File: src/rtl/prog_loader_if.sv
// prog_loader_if: host-side byte stream, start and status plus loader-side imem write port
interface prog_loader_if #(parameter int ADDR_W = 6) ();
  logic              start;
  logic              in_valid;
  logic              in_ready;
  logic [7:0]        in_data;
  logic              imem_we;
  logic [ADDR_W-1:0] imem_addr;
  logic [31:0]       imem_wdata;
  logic              cpu_rst_n;
  logic              busy;
  logic              done;
  logic              error;
  modport master (
    output start, in_valid, in_data,
    input  in_ready, imem_we, imem_addr, imem_wdata, cpu_rst_n, busy, done, error
  );
  modport slave (
    input  start, in_valid, in_data,
    output in_ready, imem_we, imem_addr, imem_wdata, cpu_rst_n, busy, done, error
  );
endinterface

File: src/rtl/prog_loader.sv
// prog_loader: streams count+words+xor checksum into imem, then releases cpu; ports CLK, RST (sync active-low), bus (prog_loader_if.slave)
module prog_loader #(
  parameter int ADDR_W  = 6,
  parameter int TIMEOUT = 50000
) (
  input logic        CLK,
  input logic        RST,
  prog_loader_if.slave bus
);
  typedef enum logic [2:0] {IDLE, COUNT, DATA, CHECK, DONE, ERR} state_t;
  localparam logic [31:0] DEPTH = 32'(1) << ADDR_W;
  state_t            state_q, state_d;
  logic [ADDR_W:0]   widx_q;
  logic [1:0]        bidx_q;
  logic [7:0]        n_q, csum_q;
  logic [23:0]       word_q;
  logic [31:0]       timer_q;
  logic              in_ready_q, busy_q, done_q, error_q, cpu_rst_n_q, imem_we_q;
  logic [ADDR_W-1:0] imem_addr_q;
  logic [31:0]       imem_wdata_q;
  logic              acc, last, tmo, busy_d;
  always_comb begin
    acc     = bus.in_valid && in_ready_q;
    last    = 32'(widx_q) + 32'd1 == 32'(n_q);
    tmo     = !acc && timer_q == 32'(TIMEOUT - 1);
    state_d = state_q;
    case (state_q)
      IDLE, DONE, ERR: state_d = bus.start ? COUNT : state_q;
      COUNT: state_d = tmo ? ERR : !acc ? COUNT : bus.in_data == 8'd0 ? CHECK :
                       32'(bus.in_data) > DEPTH ? ERR : DATA;
      DATA:  state_d = tmo ? ERR : acc && bidx_q == 2'd3 && last ? CHECK : DATA;
      CHECK: state_d = tmo ? ERR : !acc ? CHECK : bus.in_data == csum_q ? DONE : ERR;
      default: state_d = IDLE;
    endcase
    busy_d = state_d == COUNT || state_d == DATA || state_d == CHECK;
  end
  always_ff @(posedge CLK) begin
    if (!RST) begin
      state_q      <= IDLE;
      in_ready_q   <= 1'b0;
      busy_q       <= 1'b0;
      done_q       <= 1'b0;
      error_q      <= 1'b0;
      cpu_rst_n_q  <= 1'b0;
      imem_we_q    <= 1'b0;
      imem_addr_q  <= '0;
      imem_wdata_q <= '0;
      widx_q       <= '0;
      bidx_q       <= '0;
      n_q          <= '0;
      csum_q       <= '0;
      word_q       <= '0;
      timer_q      <= '0;
    end else begin
      state_q     <= state_d;
      in_ready_q  <= busy_d;
      busy_q      <= busy_d;
      done_q      <= state_d == DONE;
      cpu_rst_n_q <= state_d == DONE;
      error_q     <= state_d == ERR;
      imem_we_q   <= 1'b0;
      if (state_d == COUNT && state_q != COUNT) begin
        widx_q  <= '0;
        bidx_q  <= '0;
        csum_q  <= '0;
        timer_q <= '0;
      end else if (busy_q) begin
        timer_q <= acc ? '0 : timer_q + 32'd1;
        if (acc) begin
          csum_q <= csum_q ^ bus.in_data;
          if (state_q == COUNT) n_q <= bus.in_data;
          if (state_q == DATA) begin
            word_q <= {word_q[15:0], bus.in_data};
            bidx_q <= bidx_q + 2'd1;
            if (bidx_q == 2'd3) begin
              imem_we_q    <= 1'b1;
              imem_addr_q  <= widx_q[ADDR_W-1:0];
              imem_wdata_q <= {word_q, bus.in_data};
              widx_q       <= widx_q + 1'b1;
            end
          end
        end
      end
    end
  end
  assign bus.in_ready   = in_ready_q;
  assign bus.busy       = busy_q;
  assign bus.done       = done_q;
  assign bus.error      = error_q;
  assign bus.cpu_rst_n  = cpu_rst_n_q;
  assign bus.imem_we    = imem_we_q;
  assign bus.imem_addr  = imem_addr_q;
  assign bus.imem_wdata = imem_wdata_q;
endmodule

File: src/flat_wrapper.sv
// flat-port wrapper written by rule: the top's interface ports become plain ports
module prog_loader_flat 
#(
  parameter int ADDR_W  = 6,
  parameter int TIMEOUT = 50000
)
  (CLK, RST, bus_start, bus_in_valid, bus_in_data, bus_in_ready, bus_imem_we, bus_imem_addr, bus_imem_wdata, bus_cpu_rst_n, bus_busy, bus_done, bus_error);
  prog_loader_if #(.ADDR_W(ADDR_W)) bus_i ();
  input logic CLK;
  input logic RST;
  input wire logic [$bits(bus_i.start)-1:0] bus_start;
  input wire logic [$bits(bus_i.in_valid)-1:0] bus_in_valid;
  input wire logic [$bits(bus_i.in_data)-1:0] bus_in_data;
  output wire logic [$bits(bus_i.in_ready)-1:0] bus_in_ready;
  output wire logic [$bits(bus_i.imem_we)-1:0] bus_imem_we;
  output wire logic [$bits(bus_i.imem_addr)-1:0] bus_imem_addr;
  output wire logic [$bits(bus_i.imem_wdata)-1:0] bus_imem_wdata;
  output wire logic [$bits(bus_i.cpu_rst_n)-1:0] bus_cpu_rst_n;
  output wire logic [$bits(bus_i.busy)-1:0] bus_busy;
  output wire logic [$bits(bus_i.done)-1:0] bus_done;
  output wire logic [$bits(bus_i.error)-1:0] bus_error;
  assign bus_i.start = bus_start;
  assign bus_i.in_valid = bus_in_valid;
  assign bus_i.in_data = bus_in_data;
  assign bus_in_ready = bus_i.in_ready;
  assign bus_imem_we = bus_i.imem_we;
  assign bus_imem_addr = bus_i.imem_addr;
  assign bus_imem_wdata = bus_i.imem_wdata;
  assign bus_cpu_rst_n = bus_i.cpu_rst_n;
  assign bus_busy = bus_i.busy;
  assign bus_done = bus_i.done;
  assign bus_error = bus_i.error;
  prog_loader #(.ADDR_W(ADDR_W), .TIMEOUT(TIMEOUT)) u_core (.CLK(CLK), .RST(RST), .bus(bus_i));
endmodule
File: config.mk
export PLATFORM = asap7
export DESIGN_NAME = prog_loader_flat
export DESIGN_NICKNAME = d
export VERILOG_FILES = /design/src/rtl/prog_loader_if.sv /design/src/rtl/prog_loader.sv /design/src/flat_wrapper.sv
export SDC_FILE = /design/constraint.sdc
export NUM_CORES = 1
export LEC_CHECK = 0
export BUFFER_PORTS_ARGS = -buffer_cell BUFx3_ASAP7_75t_R
export CAP_MARGIN = 20
export CORE_ASPECT_RATIO = 0.9
export CORE_MARGIN = 2
export CORE_UTILIZATION = 50
export CORNER = TC
export DETAILED_ROUTE_END_ITERATION = 10
export GPL_ROUTABILITY_DRIVEN = 0
export PLACE_DENSITY = 0.7
export SYNTH_ARGS = -nofsm -noshare
export SYNTH_HDL_FRONTEND = slang
export SYNTH_SLANG_ARGS = --single-unit
File: constraint.sdc
# times in ps, capacitances in fF
create_clock -name CLK -period 882 [get_ports CLK]
set_input_delay 44.1 -clock CLK [delete_from_list [all_inputs] [get_ports CLK]]
set_output_delay 44.1 -clock CLK [all_outputs]
set_load 2 [all_outputs]
# After elaboration in Yosys (flattened, before gate mapping)
# Index checks and enable logic that the tools add are counted.
# classes
bitwise	6
muxes	13
reduce_logical	19
eq_ne	15
magnitude_cmp	1
add_sub_neg	4
# ops
op	count
adder 32 x 1 -> 32 bit (second input constant)	1
== test 32 x 16 -> 1 bit (second input constant)	1
== test 32 x 8 -> 1 bit	1
2-to-1 mux 32 bit	1
2-to-1 mux 3 bit	8
== test 3 x 2 -> 1 bit (second input constant)	4
== test 3 bit (second input constant)	4
one-hot mux 3 bit (4 select lines)	1
AND reduction 4 bit	3
adder 7 x 1 -> 8 bit (second input constant)	1
== test 8 bit	1
> comparator 8 x 7 -> 1 bit (second input constant)	1
logical NOT 8 bit	1
XOR 8 bit	1
adder 7 x 1 -> 7 bit (second input constant)	1
== test 3 x 1 -> 1 bit (second input constant)	2
logical AND 1 bit	5
inverter 1 bit	5
AND reduction 5 bit	1
OR reduction 5 bit	1
logical NOT 3 bit	1
2-to-1 mux 1 bit	3
!= test 3 x 1 -> 1 bit (second input constant)	1
AND reduction 3 bit	1
7 further kinds	8
# totals
register_bits	126
elab_cells	71
out_inout_bits	44

# Logic depth before layout (Yosys ltp)
# Gate-level depths: netlist (run 1).
# depth
ltp_word	10
mapped_depth	9
depth_no_buf	6

# Least setup slack after synthesis (run 1)
# Ideal clock, no wire load.
# synth_timing
kind	flip-flop to flip-flop
startpoint	register u_core.timer_q[0]
endpoint	register u_core.timer_q[25]
stages_incl_launch_ff	9
t_arrival_ps	317.1
path_slack_ps	544.8
path_buffers	2
setup_ps	20.1
path_cell_list	DFFHQNx1 -> OR4x2 -> OR3x1 -> BUFx6f -> OR3x1 -> BUFx6f -> OR4x1 -> XOR2x2 -> OA211x2
# synth_via
elab_chain_len	7
elab_cells_between_ends	11
classes_between	add/sub: 1; eq/ne: 2; mux: 5; reduce/logical: 3
# synth_lines
item	line_no	rtl
start, declared	prog_loader.sv:17	logic [31:0] timer_q;
start signal, assigned	prog_loader.sv:68	timer_q <= acc ? '0 : timer_q + 32'd1;
== test 32 x 16 -> 1 bit	prog_loader.sv:25	tmo = !acc && timer_q == 32'(TIMEOUT - 1);
logical AND 1 bit	prog_loader.sv:25	
2-to-1 mux 3 bit, on equally long branches	prog_loader.sv:32, prog_loader.sv:29, prog_loader.sv:31	
one-hot mux 3 bit (4 select lines)	prog_loader.sv:27	case (state_q)
== test 3 x 1 -> 1 bit	prog_loader.sv:62	if (state_d == COUNT && state_q != COUNT) begin
logical AND 1 bit	prog_loader.sv:62	
OR reduction 2 bit (no source line)	-	
# Parallel ways exist; a longest one is shown, timed or not.
# A chain may end at the register's enable or synchronous reset.

# Final worst setup path (run 1)
# layout_timing
startpoint	register u_core.state_q[0]
endpoint	register u_core.widx_q[3]
# layout_via
elab_chain_len	6
elab_cells_between_ends	14
classes_between	eq/ne: 7; mux: 2; reduce/logical: 5
# layout_lines
item	line_no	rtl
start, declared	prog_loader.sv:12	state_t state_q, state_d;
start signal, assigned	prog_loader.sv:55	state_q <= state_d;
== test 3 bit / logical NOT 3 bit (equally long branches)	prog_loader.sv:27	
OR reduction 3 bit	prog_loader.sv:27	
one-hot mux 3 bit (4 select lines)	prog_loader.sv:27	
== test 3 x 1 -> 1 bit	prog_loader.sv:62	
logical AND 1 bit	prog_loader.sv:62	
OR reduction 2 bit (no source line)	-	
end signal, assigned	prog_loader.sv:79	widx_q <= widx_q + 1'b1;
end, declared	prog_loader.sv:13	logic [ADDR_W:0] widx_q;
# Parallel ways exist; a longest one is shown, timed or not.

==> impl_summary.log, run 1 <==
[metrics] power density over cell area: 4050 nW/um2
[metrics] Resized Gates After CTS: 0
[metrics] number of filler instances in the final layout: 784
[metrics] clock tree from TritonCTS: done
[metrics] summed instance area of the synthesized netlist: 86.5 um2
[metrics] setup TNS: 0 ps
[metrics] Mapped Nets: 639
[metrics] DR DRC count: 0
[metrics] endpoint of the most critical setup path: u_core.widx_q[3]
[metrics] Yosys reg bits: 126
[metrics] number of detailed-route iterations in the first pass: 4
[metrics] Hold Path Cell Cnt: 3
[metrics] overall power after layout: 391 uW
[metrics] Final setup viols: 0
[metrics] required time of the critical path: 958 ps
[metrics] Cell variety after synth: 29
[metrics] data arrival time at the worst-slack endpoint: 599 ps
[metrics] count of pins over their slew limit: 0
[metrics] Critical R2R Launch: u_core.state_q[0]
[metrics] most frequent cells after synthesis: 126 x DFFHQNx1_ASAP7_75t_R, 112 x OA211x2_ASAP7_75t_R, 70 x INVx1_ASAP7_75t_R
[metrics] total routed wirelength: 1.58 mm
[metrics] Highest Clock Rate: 1910 MHz
[metrics] FF-to-FF path depth: 8
[metrics] post-detail-place hpwl: 1.05 mm
[metrics] FF-to-FF setup slack: 359 ps
[metrics] status: finished clean
[metrics] pre-CTS worst setup slack: 370 ps
[metrics] Avg WL per Cell: 2.06 um
[metrics] Die Wd: 17.9 um
[metrics] number of buffers created by CTS: 17
[metrics] most frequently used flop master after synthesis: DFFHQNx1_ASAP7_75t_R
[metrics] top-level I/O count: 56
[metrics] sequential share of the synthesized area: 0.425
[metrics] cell count after synthesis: 627
[metrics] maximum root-to-sink buffer count: 2
[metrics] largest voltage drop on the vdd net: 0.00137 V
[metrics] max-cap violation count: 0
[metrics] height of the chip: 16.5 um
[metrics] total routed wire length on the M2 layer: 678 um
[metrics] largest area contributor in the synthesized netlist: DFFHQNx1_ASAP7_75t_R
[metrics] via count: 5729
[metrics] quantity of I/O buffers inserted on ports: 55
[metrics] gr ovfl total: 0
[metrics] Setup crit start: u_core.state_q[0]
[metrics] CORE AREA: 167 um2
[metrics] path class of the lowest-slack min-delay path: primary input to flop
[metrics] FP Rows: 45
[metrics] H-tree lvl count: 4
[metrics] layout cell share with drive strength beyond 1: 0.456
[metrics] kind of critical path: flop to flop
[metrics] shortest period the worst path allows: 523 ps
[metrics] number of DRC markers after the initial detailed-route iteration: 176
[metrics] Mean Syn Cell Area: 0.138 um2
[metrics] Detail Route M4 WL: 170 um
[metrics] headroom to the max-slew limit: 0.295
[metrics] Setup crit start kind: flop
[metrics] post-CTS setup buffer count: 0
[metrics] Storage cell area: 36.7 um2
[metrics] wire length of the first global-routing pass: 2.55 mm
[metrics] destination of the worst register-to-register timing path: u_core.widx_q[3]
[metrics] aggregate global-route resource usage: 0.0652
[metrics] latest clock arrival within the worst-skew pair: 84 ps
[metrics] final net count: 676
[metrics] Pleak: 0.101 uW
[metrics] Setup crit end kind: flop
[metrics] final clock skew: 5.36 ps
[metrics] CTS clk-pin slew, worst paths: 14 ps
[metrics] root cell of the clock tree: BUFx4_ASAP7_75t_R
[metrics] total area of multi-input combinational cells: 42.5 um2
[metrics] post-route fraction of the period consumed by the critical path: 0.593
[metrics] Die ar.: 294 um2
[metrics] Tightest Pin Transition: 226 ps
[metrics] antenna cell count: 0
[metrics] count of final hold-check violations: 0
[metrics] largest fanout on the critical path: 60
[metrics] minimum setup slack in the final design: 359 ps
[metrics] proportion of synthesized flip-flops having asynchronous set or reset: 0
[metrics] most frequently used cell type in the post-synthesis netlist: DFFHQNx1_ASAP7_75t_R
[metrics] number of global-route vias before repair: 5186
[metrics] largest cells by area after synthesis: DFFHQNx1_ASAP7_75t_R 42%, OA211x2_ASAP7_75t_R 15%, XOR2x2_ASAP7_75t_R 5.7%, NAND2x1_ASAP7_75t_R 4.9%, XNOR2x2_ASAP7_75t_R 4.6%
[metrics] number of sinks driven by the clock tree: 126
[metrics] sum of M3 wire segment lengths after detailed routing: 695 um
[metrics] fraction of synthesized cell area taken by the top area cell type: 0.425
[metrics] unrepaired setup endpoints after global routing: false
[metrics] Post-Route Hold Slack: 12.9 ps
[metrics] average via count per standard cell: 7.47
[metrics] CTS Hold Bufs: 7
[metrics] layout-stage area growth over the synthesis result: 11.6%
[metrics] initial core utilization: 0.517
[metrics] number of nets still failing antenna checks after routing: 0
[metrics] pin count of the biggest net entering global routing: 89
[metrics] total of warnings raised by yosys: 1
[final cells by class]
type,instances,area share
clock buffer,24,0.0523
timing repair buffer,68,0.0604
multi-input combinational,381,0.440
clock inverter,8,0.00785
inverter,70,0.0317
tap,90,0.0272
sequential,126,0.381
[layout by cell type (no fill, tap or decap), drive strengths merged, types with 2 or more instances in the layout]
cell / netlist / final
AND2: 7 / 7
NOR3: 2 / 2
AND5: 5 / 5
AO21: 5 / 5
AND3: 22 / 22
OR2: 13 / 13
XNOR2: 25 / 25
OA211: 112 / 112
XOR2: 31 / 31
NOR2: 14 / 14
OAI21: 12 / 12
OA21: 16 / 16
DFFHQN: 126 / 126
NAND2: 48 / 48
OR3: 40 / 40
INV: 70 / 78
OR5: 7 / 7
OR4: 13 / 13
AND4: 5 / 5
BUF: 50 / 92
[critical path: stages, from the launching register on]
cell and delay [ps]:
DFFHQNx1_ASAP7_75t_R 64, INVx1_ASAP7_75t_R 25, OR5x1_ASAP7_75t_R 49, BUFx3_ASAP7_75t_R 63
NOR2x1_ASAP7_75t_R 130, BUFx3_ASAP7_75t_R 64, AND3x1_ASAP7_75t_R 32, XNOR2x2_ASAP7_75t_R 35
OA211x2_ASAP7_75t_R 34
[worst min path at each step]
| stage | from | to | slack, ps |
|---|---|---|---|
| after global placement | u_core.bus.imem_addr[0] | u_core.bus.imem_addr[0] | 72 |
| after global routing | RST | u_core.bus.in_ready | 11 |
| after floorplan | bus_in_data[0] | u_core.n_q[0] | 64 |
| after detailed placement | u_core.bus.imem_addr[0] | u_core.bus.imem_addr[0] | 71 |
| final | RST | u_core.bus.in_ready | 13 |
| after CTS | bus_in_data[6] | u_core.word_q[6] | 0.2 |
[state kept, by name, summed over array words and instances (netlist names)]
name / cells
u_core.bus.imem_wdata: 32
u_core.n_q: 8
u_core.bus.done: 1
u_core.word_q: 24
u_core.bus.imem_addr: 6
u_core.widx_q: 7
u_core.state_q: 3
u_core.bus.imem_we: 1
u_core.bus.in_ready: 1
u_core.csum_q: 8
u_core.timer_q: 32
u_core.bus.error: 1
u_core.bidx_q: 2
[where the power goes]
part	leakage [uW]	switching (uW)	internal, uW
Sequential	0.0276	1.32	172
Clock	0.00851	74.5	124
Combinational	0.0645	11.3	8.01
[cell families (layout without fill, tap and decap cells)]
| group | count (synthesis) | after routing | synth area share |
|---|---|---|---|
| compound gates | 149 | 149 | 0.199 |
| xor+xnor | 56 | 56 | 0.104 |
| buf+inv | 120 | 170 | 0.0840 |
| flops | 126 | 126 | 0.425 |
| simple gates | 176 | 176 | 0.189 |
[per-layer routing]
layer / vias to the layer above / share of wire / track usage
M1: 2247 / - / -
M2: 3072 / 0.43 / 0.159
M3: 375 / 0.44 / 0.116
M4: 35 / 0.11 / 0.0286
M5: 0 / 0.021 / 0.0145
M6: 0 / 0 / 0
M7: - / 0 / 0
[stage by stage]
stage	util	area [um2]	instances
6_report	0.577	96.5	767
5_1_grt	0.577	96.5	767
4_1_cts	0.577	96.5	766
3_5_place_dp	0.539	90.1	727
3_3_place_gp	0.539	90.1	727
2_1_floorplan	-	86.5	627
No activity file was read; power rests on OpenSTA's default activity.
==> run 2: changes to the inputs <==
Settings changed: ABC_AREA set to 1, PLACE_DENSITY 0.7 to 0.73.
Clock period 882 ps to 430 ps, I/O delays scaled along.
==> impl_summary.log, run 2 <==
[metrics] kind of critical path: flop to flop
[metrics] pre-CTS worst setup slack: 32.9 ps
[metrics] Pleak: 0.109 uW
[metrics] fraction of synthesized cell area taken by the top area cell type: 0.383
[metrics] number of nets still failing antenna checks after routing: 0
[metrics] Yosys reg bits: 126
[metrics] DR DRC count: 0
[metrics] number of detailed-route iterations in the first pass: 3
[metrics] wire length of the first global-routing pass: 2.96 mm
[metrics] path class of the lowest-slack min-delay path: primary input to flop
[metrics] destination of the worst register-to-register timing path: u_core.csum_q[3]
[metrics] antenna cell count: 0
[metrics] most frequent cells in the layout: 126 x DFFHQNx1_ASAP7_75t_R, 115 x INVx1_ASAP7_75t_R, 110 x OA21x2_ASAP7_75t_R
[metrics] cell area after placement: 101 um2
[metrics] data arrival time at the worst-slack endpoint: 486 ps
[metrics] CORE AREA: 188 um2
[metrics] sequential share of the synthesized area: 0.383
[metrics] largest voltage drop on the vdd net: 0.00316 V
[metrics] count of final hold-check violations: 0
[metrics] CTS clk-pin slew, worst paths: 16 ps
[metrics] final clock skew: 5.93 ps
[metrics] Avg WL per Cell: 1.87 um
[metrics] maximum root-to-sink buffer count: 2
[metrics] final net count: 859
[metrics] Post-Route Hold Slack: 3.12 ps
[metrics] largest cells by area after synthesis: DFFHQNx1_ASAP7_75t_R 38%, OA21x2_ASAP7_75t_R 12%, NOR2x1_ASAP7_75t_R 9.7%, INVx1_ASAP7_75t_R 5.2%, NAND2x1_ASAP7_75t_R 5.0%
[metrics] Hold Path Cell Cnt: 2
[metrics] Critical R2R Launch: u_core.widx_q[3]
[metrics] most frequently used flop master after synthesis: DFFHQNx1_ASAP7_75t_R
[metrics] capture endpoint of the worst hold path: u_core.bus.imem_we
[metrics] main combinational cell family by area after synthesis: simple AND/OR/NAND/NOR gates
[metrics] average via count per standard cell: 6.75
[metrics] cell count after synthesis: 782
[metrics] FP Rows: 48
[metrics] Tightest Pin Transition: 144 ps
[metrics] number of global-route vias before repair: 6146
[metrics] Mapped Nets: 794
[metrics] pin count of the biggest net entering global routing: 50
[metrics] FF-to-FF setup slack: 8 ps
[metrics] largest fanout on the critical path: 49
[metrics] xor and xnor area share after synthesis: 0.0284
[metrics] power density over cell area: 7600 nW/um2
[metrics] most frequent cells after synthesis: 126 x DFFHQNx1_ASAP7_75t_R, 115 x INVx1_ASAP7_75t_R, 110 x OA21x2_ASAP7_75t_R
[metrics] latest clock arrival within the worst-skew pair: 85 ps
[metrics] via count: 6449
[metrics] post-synthesis simple-gate area fraction: 0.274
[metrics] adder and majority cell fraction of the synthesized area: 0
[metrics] setup TNS: 0 ps
[metrics] post-route fraction of the period consumed by the critical path: 0.982
[metrics] Die ar.: 319 um2
[metrics] minimum setup slack in the final design: 7.78 ps
[metrics] post-route cell area: 109 um2
[metrics] non-filler cells in the finished layout: 956
[metrics] unrepaired setup endpoints after global routing: false
[metrics] number of placed instances with taps included: 906
[metrics] headroom to the max-slew limit: 0.549
[metrics] Resized Gates After CTS: 0
[metrics] number of DRC markers after the initial detailed-route iteration: 67
[metrics] number of buffers created by CTS: 17
[metrics] total routed wirelength: 1.79 mm
[metrics] H-tree lvl count: 4
[metrics] count of pins over their slew limit: 0
[metrics] fraction of the mapped netlist area in compound gates: 0.226
[metrics] FF-to-FF path depth: 13
[metrics] shortest period the worst path allows: 422 ps
[metrics] layout-stage area growth over the synthesis result: 13.9%
[metrics] Setup crit start kind: flop
[metrics] most frequently used cell type in the post-synthesis netlist: DFFHQNx1_ASAP7_75t_R
[metrics] initial core utilization: 0.509
[metrics] height of the chip: 17.1 um
[metrics] Final setup viols: 0
[metrics] number of sinks driven by the clock tree: 126
[metrics] largest area contributor in the synthesized netlist: DFFHQNx1_ASAP7_75t_R
[metrics] proportion of synthesized flip-flops having asynchronous set or reset: 0
[metrics] top-level I/O count: 56
[metrics] Setup crit end kind: flop
[metrics] status: finished clean
[metrics] post-CTS setup buffer count: 0
[metrics] required time of the critical path: 494 ps
[metrics] Die Wd: 18.6 um
[metrics] Highest Clock Rate: 2370 MHz
[metrics] aggregate global-route resource usage: 0.0698
[metrics] root cell of the clock tree: BUFx4_ASAP7_75t_R
[metrics] most frequent standard cell in the layout excluding fill and tap cells: DFFHQNx1_ASAP7_75t_R
[metrics] layout cell share with drive strength beyond 1: 0.333
[metrics] Mean Syn Cell Area: 0.123 um2
[metrics] summed instance area of the synthesized netlist: 95.9 um2
[metrics] Cell variety after synth: 29
[metrics] max-cap violation count: 0
[metrics] post-detail-place hpwl: 1.27 mm
[metrics] total of warnings raised by yosys: 1
[metrics] hold path start: RST
[metrics] clock tree from TritonCTS: done
[metrics] quantity of I/O buffers inserted on ports: 55
[metrics] gr ovfl total: 0
[run 2: repair_timing]
item	CTS	global route
endpoints found under the hold margin	27	1
setup endpoints to repair	0	0
hold buffers	17	1
[run 2: power by group]
group | switching [uW] | internal (uW)
Sequential | 3.26 | 354
Clock | 162 | 245
Combinational | 39.2 | 26.3
Total | 205 | 625
[run 2: worst max path at each step]
stage                                start                  to  slack (ps)  cells past startpoint
after global placement    u_core.widx_q[3]  u_core.timer_q[22]          41                     13
final                     u_core.widx_q[3]    u_core.csum_q[3]           8                     13
after detailed placement  u_core.widx_q[3]  u_core.timer_q[19]          33                     13
after CTS                 u_core.widx_q[3]  u_core.timer_q[19]          34                     13
after floorplan           u_core.widx_q[3]    u_core.bidx_q[0]          60                     14
after global routing      u_core.widx_q[3]    u_core.csum_q[3]           0                     13
[run 2: per-layer routing]
metal,vias up,global-route usage,part of all wire,wire (um)
M4,58,0.0199,0.070,126
M1,2639,-,-,-
M5,0,0.0183,0.022,39
M2,3477,0.166,0.43,767
M3,275,0.135,0.48,856
M7,-,0,0,0
M6,0,0,0,0
[run 2: kinds of logic (layout without fill, tap and decap cells)]
logic type / after synthesis / count (layout)
compound gates: 209 / 209
buf+inv: 158 / 236
flops: 126 / 126
xor+xnor: 17 / 17
simple gates: 272 / 272
[run 2: final cells by class]
type                    instances  area [um2]
clock inverters                10        1.68
flip-flops and latches        126        36.7
multi-input cells             498        50.6
repair buffers                 88        7.55
fillers                       959        79.1
inverters                     116        5.09
clock buffers                  22        4.72
well taps                      96        2.80
[run 2: per-stage QoR]
step	total power [uW]	utilization
after floorplan	423	-
after detailed placement	431	0.539
after CTS	834	0.580
after global routing	848	0.580
final	830	0.580
after global placement	431	0.539
[run 2: worst max-delay path: stages, from the launching register on]
cell                  delay, ps
DFFHQNx1_ASAP7_75t_R         71
NOR2x1_ASAP7_75t_R           40
NAND2x2_ASAP7_75t_R          35
NOR2x1_ASAP7_75t_R           24
NAND2x1_ASAP7_75t_R          20
AOI21x1_ASAP7_75t_R          14
NOR2x1_ASAP7_75t_R           14
NOR2x1_ASAP7_75t_R           13
AOI21x1_ASAP7_75t_R          14
OAI21x1_ASAP7_75t_R          19
NAND2x1_ASAP7_75t_R          23
OAI21x1_ASAP7_75t_R          14
BUFx10_ASAP7_75t_R           42
NOR2x1_ASAP7_75t_R           22
